## config.mk

```make
export PLATFORM = ihp-sg13g2
export DESIGN_NAME = bch_enc_ctrl_flat
export DESIGN_NICKNAME = d
export VERILOG_FILES = /design/src/rtl/bch_enc_ctrl_if.sv /design/src/rtl/bch_enc_ctrl.sv /design/src/flat_wrapper.sv
export SDC_FILE = /design/constraint.sdc
export NUM_CORES = 1
export LEC_CHECK = 0
export ABC_AREA = 1
export BUFFER_PORTS_ARGS = -buffer_cell sg13g2_buf_2
export CAP_MARGIN = 20
export CORE_MARGIN = 22
export CORE_UTILIZATION = 43
export DETAILED_ROUTE_END_ITERATION = 6
export PLACE_DENSITY_LB_ADDON = 0.25
export SKIP_CTS_REPAIR_TIMING = 1
export SLEW_MARGIN = 20
export SYNTH_ARGS = -nofsm -noshare
export SYNTH_HDL_FRONTEND = slang
export SYNTH_SLANG_ARGS = --single-unit
```

## constraint.sdc

```tcl
create_clock -name clk -period 2.5 [get_ports clk]
set_input_delay 0.5 -clock clk [delete_from_list [all_inputs] [get_ports clk]]
set_output_delay 0.5 -clock clk [all_outputs]
set_load 0.02 [all_outputs]
```

## src/rtl/bch_enc_ctrl_if.sv

```systemverilog
// Port bundle between the BCH(15,7) sequencing controller, its message source,
// the serial encoder and the channel. BCH_ENC_CTRL_PAR_OUT_EN adds the parallel codeword port.
interface bch_enc_ctrl_if;
   localparam int unsigned K = 7;
   localparam int unsigned N = 15;

   logic [K-1:0] msg_data;
   logic         msg_valid;
   logic         msg_ready;
   logic         enc_init;
   logic         enc_switch;
   logic         enc_din;
   logic         enc_dout;
   logic         ser_bit;
   logic         ser_valid;
   logic         ser_first;
   logic         ser_last;
   logic         busy;
`ifdef BCH_ENC_CTRL_PAR_OUT_EN
   logic [N-1:0] cw_data;
   logic         cw_valid;
`endif

   // Environment side: message source, encoder dout and channel sink.
   modport master (
      output msg_data, msg_valid, enc_dout,
      input  msg_ready, enc_init, enc_switch, enc_din,
      input  ser_bit, ser_valid, ser_first, ser_last, busy
`ifdef BCH_ENC_CTRL_PAR_OUT_EN
      , input cw_data, cw_valid
`endif
   );

   // Controller side.
   modport slave (
      input  msg_data, msg_valid, enc_dout,
      output msg_ready, enc_init, enc_switch, enc_din,
      output ser_bit, ser_valid, ser_first, ser_last, busy
`ifdef BCH_ENC_CTRL_PAR_OUT_EN
      , output cw_data, cw_valid
`endif
   );
endinterface

```

## src/rtl/bch_enc_ctrl.sv

```systemverilog
// Sequencing controller for the serial BCH(15,7) LFSR encoder: INIT, 7 message bits, 8 parity bits.
// Optional parallel codeword capture is enabled with BCH_ENC_CTRL_PAR_OUT_EN.
module bch_enc_ctrl (
   input  logic         clk,
   input  logic         reset,
   bch_enc_ctrl_if.slave bus
);
   localparam int unsigned K_W   = 7;
   localparam int unsigned N_W   = 15;
   localparam int unsigned CNT_W = 3;
   localparam logic [CNT_W-1:0] MSG_LAST = CNT_W'(K_W - 1);
   localparam logic [CNT_W-1:0] PAR_LAST = CNT_W'(N_W - K_W - 1);

   typedef enum logic [1:0] {
      S_IDLE = 2'd0,
      S_INIT = 2'd1,
      S_MSG  = 2'd2,
      S_PAR  = 2'd3
   } state_e;

   state_e           state_q, state_d;
   logic [CNT_W-1:0] cnt_q, cnt_d;
   logic [K_W-1:0]   sreg_q, sreg_d;
   logic             ready_q, ready_d;
   logic             init_q, init_d;
   logic             switch_q, switch_d;
   logic             din_q, din_d;
   logic             valid_q, valid_d;
   logic             first_q, first_d;
   logic             last_q, last_d;
   logic             busy_q, busy_d;
   logic             hs_c;

   // Reset gates acceptance so nothing is captured while reset is held.
   assign hs_c = bus.msg_valid && ready_q && !reset;

   // Next state plus next-cycle control outputs decoded from the next state.
   always_comb begin
      state_d  = state_q;
      cnt_d    = cnt_q;
      sreg_d   = sreg_q;

      unique case (state_q)
         S_IDLE: begin
            if (hs_c) begin
               sreg_d  = bus.msg_data;
               cnt_d   = '0;
               state_d = S_INIT;
            end
         end
         S_INIT: begin
            cnt_d   = '0;
            state_d = S_MSG;
         end
         S_MSG: begin
            sreg_d = {sreg_q[K_W-2:0], 1'b0};
            if (cnt_q == MSG_LAST) begin
               cnt_d   = '0;
               state_d = S_PAR;
            end else begin
               cnt_d = CNT_W'(cnt_q + CNT_W'(1));
            end
         end
         S_PAR: begin
            cnt_d = CNT_W'(cnt_q + CNT_W'(1));
            if (cnt_q == PAR_LAST) begin
               if (hs_c) begin
                  sreg_d  = bus.msg_data;
                  cnt_d   = '0;
                  state_d = S_INIT;
               end else begin
                  state_d = S_IDLE;
               end
            end
         end
         default: begin
            cnt_d   = '0;
            state_d = S_IDLE;
         end
      endcase

      ready_d  = (state_d == S_IDLE) || ((state_d == S_PAR) && (cnt_d == PAR_LAST));
      init_d   = (state_d == S_INIT);
      switch_d = (state_d == S_MSG);
      din_d    = (state_d == S_MSG) && sreg_d[K_W-1];
      valid_d  = (state_d == S_MSG) || (state_d == S_PAR);
      first_d  = (state_d == S_MSG) && (cnt_d == '0);
      last_d   = (state_d == S_PAR) && (cnt_d == PAR_LAST);
      busy_d   = (state_d != S_IDLE);
   end

   always_ff @(posedge clk) begin
      if (reset) begin
         state_q  <= S_IDLE;
         cnt_q    <= '0;
         sreg_q   <= '0;
         ready_q  <= 1'b1;
         init_q   <= 1'b0;
         switch_q <= 1'b0;
         din_q    <= 1'b0;
         valid_q  <= 1'b0;
         first_q  <= 1'b0;
         last_q   <= 1'b0;
         busy_q   <= 1'b0;
      end else begin
         state_q  <= state_d;
         cnt_q    <= cnt_d;
         sreg_q   <= sreg_d;
         ready_q  <= ready_d;
         init_q   <= init_d;
         switch_q <= switch_d;
         din_q    <= din_d;
         valid_q  <= valid_d;
         first_q  <= first_d;
         last_q   <= last_d;
         busy_q   <= busy_d;
      end
   end

   assign bus.msg_ready  = ready_q && !reset;
   assign bus.enc_init   = init_q;
   assign bus.enc_switch = switch_q;
   assign bus.enc_din    = din_q;
   assign bus.ser_valid  = valid_q;
   assign bus.ser_first  = first_q;
   assign bus.ser_last   = last_q;
   assign bus.busy       = busy_q;
   // Encoder output passes straight through; the only combinational output path.
   assign bus.ser_bit    = valid_q && bus.enc_dout;

`ifdef BCH_ENC_CTRL_PAR_OUT_EN
   logic [N_W-2:0] cw_sh_q, cw_sh_d;
   logic [N_W-1:0] cw_data_q, cw_data_d;
   logic           cw_valid_q, cw_valid_d;

   // First 14 bits collect in cw_sh; the 15th completes the word on ser_last.
   always_comb begin
      cw_sh_d    = cw_sh_q;
      cw_data_d  = cw_data_q;
      cw_valid_d = last_q;
      if (valid_q) begin
         cw_sh_d = {cw_sh_q[N_W-3:0], bus.enc_dout};
      end
      if (last_q) begin
         cw_data_d = {cw_sh_q, bus.enc_dout};
      end
   end

   always_ff @(posedge clk) begin
      if (reset) begin
         cw_sh_q    <= '0;
         cw_data_q  <= '0;
         cw_valid_q <= 1'b0;
      end else begin
         cw_sh_q    <= cw_sh_d;
         cw_data_q  <= cw_data_d;
         cw_valid_q <= cw_valid_d;
      end
   end

   assign bus.cw_data  = cw_data_q;
   assign bus.cw_valid = cw_valid_q;
`endif
endmodule

```

## src/flat_wrapper.sv

```systemverilog
// flat-port wrapper written by rule: the top's interface ports become plain ports
module bch_enc_ctrl_flat 
  (clk, reset, bus_msg_data, bus_msg_valid, bus_enc_dout, bus_msg_ready, bus_enc_init, bus_enc_switch, bus_enc_din, bus_ser_bit, bus_ser_valid, bus_ser_first, bus_ser_last, bus_busy);
  bch_enc_ctrl_if bus_i ();
  input  logic clk;
  input  logic reset;
  input wire logic [$bits(bus_i.msg_data)-1:0] bus_msg_data;
  input wire logic [$bits(bus_i.msg_valid)-1:0] bus_msg_valid;
  input wire logic [$bits(bus_i.enc_dout)-1:0] bus_enc_dout;
  output wire logic [$bits(bus_i.msg_ready)-1:0] bus_msg_ready;
  output wire logic [$bits(bus_i.enc_init)-1:0] bus_enc_init;
  output wire logic [$bits(bus_i.enc_switch)-1:0] bus_enc_switch;
  output wire logic [$bits(bus_i.enc_din)-1:0] bus_enc_din;
  output wire logic [$bits(bus_i.ser_bit)-1:0] bus_ser_bit;
  output wire logic [$bits(bus_i.ser_valid)-1:0] bus_ser_valid;
  output wire logic [$bits(bus_i.ser_first)-1:0] bus_ser_first;
  output wire logic [$bits(bus_i.ser_last)-1:0] bus_ser_last;
  output wire logic [$bits(bus_i.busy)-1:0] bus_busy;
  assign bus_i.msg_data = bus_msg_data;
  assign bus_i.msg_valid = bus_msg_valid;
  assign bus_i.enc_dout = bus_enc_dout;
  assign bus_msg_ready = bus_i.msg_ready;
  assign bus_enc_init = bus_i.enc_init;
  assign bus_enc_switch = bus_i.enc_switch;
  assign bus_enc_din = bus_i.enc_din;
  assign bus_ser_bit = bus_i.ser_bit;
  assign bus_ser_valid = bus_i.ser_valid;
  assign bus_ser_first = bus_i.ser_first;
  assign bus_ser_last = bus_i.ser_last;
  assign bus_busy = bus_i.busy;
  bch_enc_ctrl u_core (.clk(clk), .reset(reset), .bus(bus_i));
endmodule
```

==> results of run 1 <==
-- worst register-to-register path, delay by kind of cell (launching register included) --
family                 cells  stage delay, ns
buffers and inverters      3            0.37
AO/OA/AOI/OAI              1            0.09
flip-flops                 1            0.20
AND/OR/NAND/NOR            4            0.34
-- kinds of logic after synthesis --
family                    share of synthesized area (%)
xor gates and xnor gates                           1.51
and+or+nand+nor                                    34.3
buffers and inverters                              6.97
DFF                                                48.4
other                                             0.377
AOI/OAI and AO/OA                                  8.48
-- cells in the final DEF, fill, tap and decap left out --
cell / netlist / routed
nand2_1: 28 / 28
buf_2: 0 / 24
dfrbpq_1: 19 / 19
tiehi: 1 / 19
nor2_1: 18 / 18
inv_1: 13 / 14
a21oi_1: 11 / 11
nor2b_1: 10 / 10
o21ai_1: 7 / 7
nand3_1: 5 / 5
nor3_1: 5 / 5
and2_1: 4 / 4
nand2_2: 3 / 3
nand2b_1: 3 / 3
buf_1: 1 / 3
inv_2: 2 / 2
xnor2_1: 2 / 2
inv_8: 1 / 1
nor2b_2: 1 / 1
nand4_1: 1 / 1
or2_1: 1 / 1
nor3_2: 1 / 1
-- per-stage QoR --
step	hold WS, ns	setup slack [ns]
6_report	0.335	1.14
5_1_grt	0.350	1.08
4_1_cts	0.341	1.15
3_5_place_dp	0.324	0.944
3_3_place_gp	0.320	0.992
2_1_floorplan	0.293	1.20
-- worst paths after layout --
kind / startpoint / cells after the start / endpoint
setup / recovery: reset / 10 / u_core.sreg_q[5]
hold / removal: u_core.sreg_q[0] / 2 / u_core.sreg_q[0]
setup reg to reg: u_core.ready_q / 8 / u_core.sreg_q[5]
hold reg to reg: u_core.sreg_q[0] / 2 / u_core.sreg_q[0]
-- final cells by class --
| type | count | area, sq um |
|---|---|---|
| Fill cell | 265 | 2020 |
| Sequential cell | 19 | 931 |
| Multi-Input combinational cell | 100 | 853 |
| Timing Repair Buffer | 22 | 194 |
| Tie cell | 19 | 138 |
| Inverter | 16 | 103 |
| Clock buffer | 5 | 45.4 |
| Clock inverter | 1 | 5.44 |
-- power by group through the flow --
| stage | Combinational, uW | Clock, uW | Sequential (uW) |
|---|---|---|---|
| 2_1_floorplan | 94.5 | 0 | 482 |
| 3_5_place_dp | 135 | 0 | 480 |
| 5_1_grt | 151 | 124 | 474 |
| 3_3_place_gp | 135 | 0 | 480 |
| 4_1_cts | 136 | 112 | 473 |
| 6_report | 135 | 106 | 473 |
-- metal layers --
layer / routed length, um / GRT usage [%] / up-vias
Metal1: - / - / 515
Metal2: 1770 / 10.2 / 401
Metal3: 1430 / 6.46 / 17
Metal4: 88 / 0 / 0
Metal5: 0 / 0 / -
-- flip-flops by register name (all words and copies together) (netlist names) --
signal / cells
u_core.sreg_q: 7
u_core.cnt_q: 3
u_core.state_q: 2
u_core.bus.busy: 1
u_core.bus.enc_din: 1
u_core.bus.enc_init: 1
u_core.bus.enc_switch: 1
u_core.bus.ser_first: 1
u_core.bus.ser_last: 1
u_core.ready_q: 1
==> impl_metrics.json, run 1 <==
{
  "finalClockSkew_ns": 0.00973,
  "grt_pass1_wl_um": 5260,
  "setup_viol": 0,
  "syn_inst": 138,
  "start_util_pct": 44.9,
  "rows": 17,
  "yosys.cell_count.top_type": "nand2_1",
  "synthesis.area_sq_um": 1930,
  "yosys.area.top_type_share_pct": 48.4,
  "required_ns": 2.58,
  "cp.arrival_ns": 1.43,
  "pwr-share-clk_pct": 14.9,
  "crit_family": "buffers and inverters",
  "timing.critical_path.buf_inv": 5,
  "status": "completed",
  "syn_to_final_growth_pct": 17.9,
  "leakage_uw": 0.132,
  "fin_crit_ns": 1.36,
  "r2r_slack_ns": 1.39,
  "dp_hpwl_um": 2690,
  "fin_tns_setup_ns": 0,
  "fin_util_pct": 52.9,
  "remaining_drc_errors": 0,
  "totalWireLength_um": 3290,
  "clockRootBuffer": "buf_2",
  "finalNonFillerCells": 182,
  "grt_max_degree": 9,
  "grt_setup_unrepaired": "false",
  "grt.overflow.total": 0,
  "switching_share_pct": 22.4,
  "synth_warnings": 1,
  "antenna_left": 0,
  "final_nets": 194,
  "cts-buffers-inserted": 5,
  "final.period_utilization_pct": 54.3,
  "die_h_um": 111,
  "num_tap_cells": 0,
  "power.share.sequential_pct": 66.2,
  "syn_avg_cell_area_sq_um": 13.9,
  "drive_gt1_share_pct": 17.6,
  "ir_drop_uv": 2120,
  "portBuffers": 19,
  "startpoint_type": "input port",
  "p_sw_uw": 160,
  "worst-path-max-fanout": 8,
  "worst_pin_slew_ns": 0.156,
  "slowest_stage": "buf_1",
  "io_pins": 20,
  "clkTransAtPathRegs_ns": 0.06,
  "dieArea_sq_um": 12300,
  "p_int_uw": 554,
  "drtIter0Drc": 59,
  "clock_latency_ns": 0.20,
  "critPathMaxStageDelay_ns": 0.18,
  "yosysSeqAreaShare_pct": 48.4,
  "synth_largest_area_cell": "dfrbpq_1",
  "hold_violations": 0,
  "finalMaxSlewViolations": 0,
  "synth_area_leaders": "dfrbpq_1 (48%), nand2_1 (11%), nor2_1 (6.8%), a21oi_1 (5.2%), nor2b_1 (4.7%)",
  "cts.sink_count": 19,
  "synth-seq-cells": 19,
  "cap_violations": 0,
  "maxSlewHeadroom_pct": 93.8,
  "dp_cells": 176,
  "crit_top_cell": "buf_1",
  "vias": 933,
  "ys_types": 22,
  "path_cells": "buf_2 -> inv_8 -> nand3_1 -> buf_1 -> inv_2 -> buf_1 -> nand2_1 -> a21oi_1 -> nor3_1 -> nor2_1",
  "die_w_um": 111,
  "h-tree-depth": 2,
  "synth_common_cells": "nand2_1 (28), dfrbpq_1 (19), nor2_1 (18)",
  "cts_tree": "done",
  "clockBufferDepth": 2,
  "place.gp.congestion": 0.509,
  "vias_per_cell": 5.13,
  "fmax_mhz": 736,
  "power_density_nw_per_um2": 314,
  "grt_use_total_pct": 4.05,
  "core_sq_um": 4290,
  "cp-end-kind": "flop",
  "place_area_sq_um": 2220,
  "grt_pass1_vias": 928,
  "p_comb_share_pct": 18.9,
  "n_antenna_cell": 0,
  "synth_ff_type": "dfrbpq_1",
  "final_area_sq_um": 2270,
  "total_power_uw": 714,
  "antenna_found_initial": 0,
  "drv_fanout": 0,
  "crit_type": "in2reg",
  "hold_path.class": "reg2reg",
  "firstDrtPassIters": 4,
  "post_drt_wl_per_cell_um": 18.1
}
No activity file was read; power rests on OpenSTA's default activity.
==> run 2, diff against run 1 <==
- ABC_AREA: 1 -> 0
- clock period: 2.5 -> 1.2 ns (I/O delays scaled with it)
==> run 2 against run 1 <==
Net effect: utilization about the same; first-iteration DRC count rose by 54%; clock-buffer cell count stayed put; non-clock buffer count grew 12; sequential cell count did not move; combinational power hardly changed; sequential power increased by 92%; via count down 2.7%; power grew 77%; worst hold slack worse by 0.044 ns.
==> impl_metrics.json, run 2 <==
{
  "status": "completed",
  "n_antenna_cell": 0,
  "metal3_length_um": 1490,
  "worst_pin_slew_ns": 0.230,
  "largest_reg_flops": 7,
  "final_cell_mix": "buf_2 (24), dfrbpq_1 (19), tiehi (19)",
  "cts.sink_count": 19,
  "synth_area_leaders": "dfrbpq_1 (50%), a21oi_1 (6.4%), o21ai_1 (5.9%), nor3_1 (4.4%), nand2_1 (3.9%)",
  "clockRootBuffer": "buf_2",
  "syn_inst": 115,
  "leakage_uw": 0.128,
  "startpoint_type": "flop",
  "start_util_pct": 44.1,
  "drive_gt1_share_pct": 14.5,
  "portBuffers": 19,
  "rows": 17,
  "top_register": "u_core.sreg_q",
  "setup_slack_ns": 0.136,
  "crit_type": "reg2reg",
  "cp.arrival_ns": 1.14,
  "cp-startpoint": "u_core.cnt_q[0]",
  "synth_largest_area_cell": "dfrbpq_1",
  "switching_share_pct": 18.0,
  "reg2reg_from": "u_core.cnt_q[0]",
  "clockBufferDepth": 2,
  "syn_to_final_growth_pct": 20.2,
  "firstDrtPassIters": 4,
  "grt_setup_unrepaired": "false",
  "synth_common_cells": "dfrbpq_1 (19), a21oi_1 (13), o21ai_1 (12)",
  "cts-buffers-inserted": 5,
  "dp_hpwl_um": 2620,
  "synthesis.area_sq_um": 1850,
  "clock_latency_ns": 0.19,
  "rr_endpoint": "u_core.bus.ser_first",
  "grt.overflow.total": 0,
  "finalClockSkew_ns": 0.00768,
  "fin_crit_ns": 1.06,
  "cp-end-kind": "flop",
  "hold_violations": 0,
  "dieArea_sq_um": 12000,
  "cap_violations": 0,
  "core_sq_um": 4190,
  "pwr-share-clk_pct": 17.5,
  "ys_types": 25,
  "finalNonFillerCells": 166,
  "synth-seq-cells": 19,
  "grt_pass1_wl_um": 5550,
  "clkTransAtPathRegs_ns": 0.06,
  "whs_ns": 0.291,
  "grt_use_total_pct": 4.21,
  "antenna_left": 0,
  "cts_tree": "done",
  "grt_max_degree": 9,
  "final_nets": 178,
  "hold_path.class": "in2reg",
  "post_drt_wl_per_cell_um": 19.9,
  "fmax_mhz": 940,
  "power.share.sequential_pct": 71.8,
  "wl_metal4_um": 72,
  "grt_pass1_vias": 929,
  "p_sw_uw": 227,
  "die_w_um": 110,
  "total_power_uw": 1270,
  "final.period_utilization_pct": 88.7,
  "num_tap_cells": 0,
  "place.gp.congestion": 0.495,
  "p_int_uw": 1040,
  "power_density_nw_per_um2": 569,
  "io_pins": 20,
  "antenna_found_initial": 0,
  "setup_viol": 0,
  "endpoint": "u_core.bus.ser_first",
  "r2r_slack_ns": 0.14,
  "worst-path-max-fanout": 5,
  "maxSlewHeadroom_pct": 90.8,
  "vias_per_cell": 5.47,
  "syn_avg_cell_area_sq_um": 16.1,
  "totalWireLength_um": 3310,
  "vias": 908,
  "yosysSeqAreaShare_pct": 50.3,
  "remaining_drc_errors": 0,
  "wl_metal2_um": 1750,
  "synth_ff_type": "dfrbpq_1",
  "yosys.cell_count.top_type": "dfrbpq_1",
  "ir_drop_uv": 2780,
  "fin_tns_setup_ns": 0,
  "yosys.area.top_type_share_pct": 50.3,
  "die_h_um": 110,
  "drtIter0Drc": 91,
  "finalMaxSlewViolations": 0,
  "h-tree-depth": 2,
  "final_common_cell": "buf_2",
  "synth_warnings": 1,
  "dp_cells": 160,
  "dp_slack_ns": 0.0843,
  "drv_fanout": 0,
  "reg_top3": "u_core.sreg_q x7, u_core.cnt_q x3, u_core.state_q x2",
  "r2r_cells": 5,
  "required_ns": 1.28,
  "p_comb_share_pct": 10.7
}
==> run 2: changes by cell type after synthesis, sizes merged, moves of 4 or more <==
cell / before / now
inv: 16 / 4
nor2b: 11 / 5
buf: 2 / 7
nand2: 31 / 10
nand3: 5 / 1
o21ai: 7 / 12
nor2: 18 / 9
==> run 2: per-layer routing <==
layer	up-vias	share of wire (%)	track usage, %
Metal5	-	0	0
Metal4	0	2.2	0
Metal1	499	-	-
Metal3	13	45	6.96
Metal2	396	53	10.3
==> run 2: how the worst min path moves through the flow <==
stage                  endpoint  slack (ns)        startpoint  cells past startpoint
2_1_floorplan  u_core.sreg_q[3]        0.27  u_core.sreg_q[3]                      2
3_3_place_gp   u_core.sreg_q[3]        0.28  u_core.sreg_q[3]                      2
3_5_place_dp   u_core.sreg_q[3]        0.29  u_core.sreg_q[3]                      2
4_1_cts        u_core.sreg_q[4]        0.28   bus_msg_data[4]                      3
5_1_grt        u_core.sreg_q[1]        0.26   bus_msg_data[1]                      3
6_report       u_core.sreg_q[1]        0.29   bus_msg_data[1]                      3
==> run 2: worst max-delay path: stages, from the launching register on <==
cell and delay (ns):
dfrbpq_1 0.24, buf_1 0.13, buf_1 0.13, o21ai_1 0.08
a221oi_1 0.18, and4_1 0.19
==> run 2: area by class of cell <==
cell class | instances | area, sq um
Inverter | 4 | 21.8
Clock inverter | 1 | 5.44
Clock buffer | 5 | 45.4
Fill cell | 263 | 1970
Sequential cell | 19 | 931
Timing Repair Buffer | 34 | 281
Multi-Input combinational cell | 84 | 800
Tie cell | 19 | 138
==> run 2: power groups by stage <==
stage	registers [uW]	logic, uW	clock network, uW
2_1_floorplan	924	87.7	0
3_3_place_gp	923	133	0
3_5_place_dp	923	134	0
4_1_cts	908	135	233
5_1_grt	909	151	259
6_report	909	136	221
==> run 2: through the flow <==
stage | util [%] | cell area, sq um
finish | 53.0 | 2220
global route | 53.0 | 2220
CTS | 53.0 | 2220
detailed placement | 51.8 | 2170
global placement | 51.8 | 2170
floorplan | - | 1980
==> run 2: kinds of logic after synthesis <==
group	Yosys count	synth area share, %
muxes	3	2.94
AOI/OAI and AO/OA	31	16.3
buffers and inverters	11	5.99
other	1	0.393
DFF	19	50.3
and+or+nand+nor	50	24.0
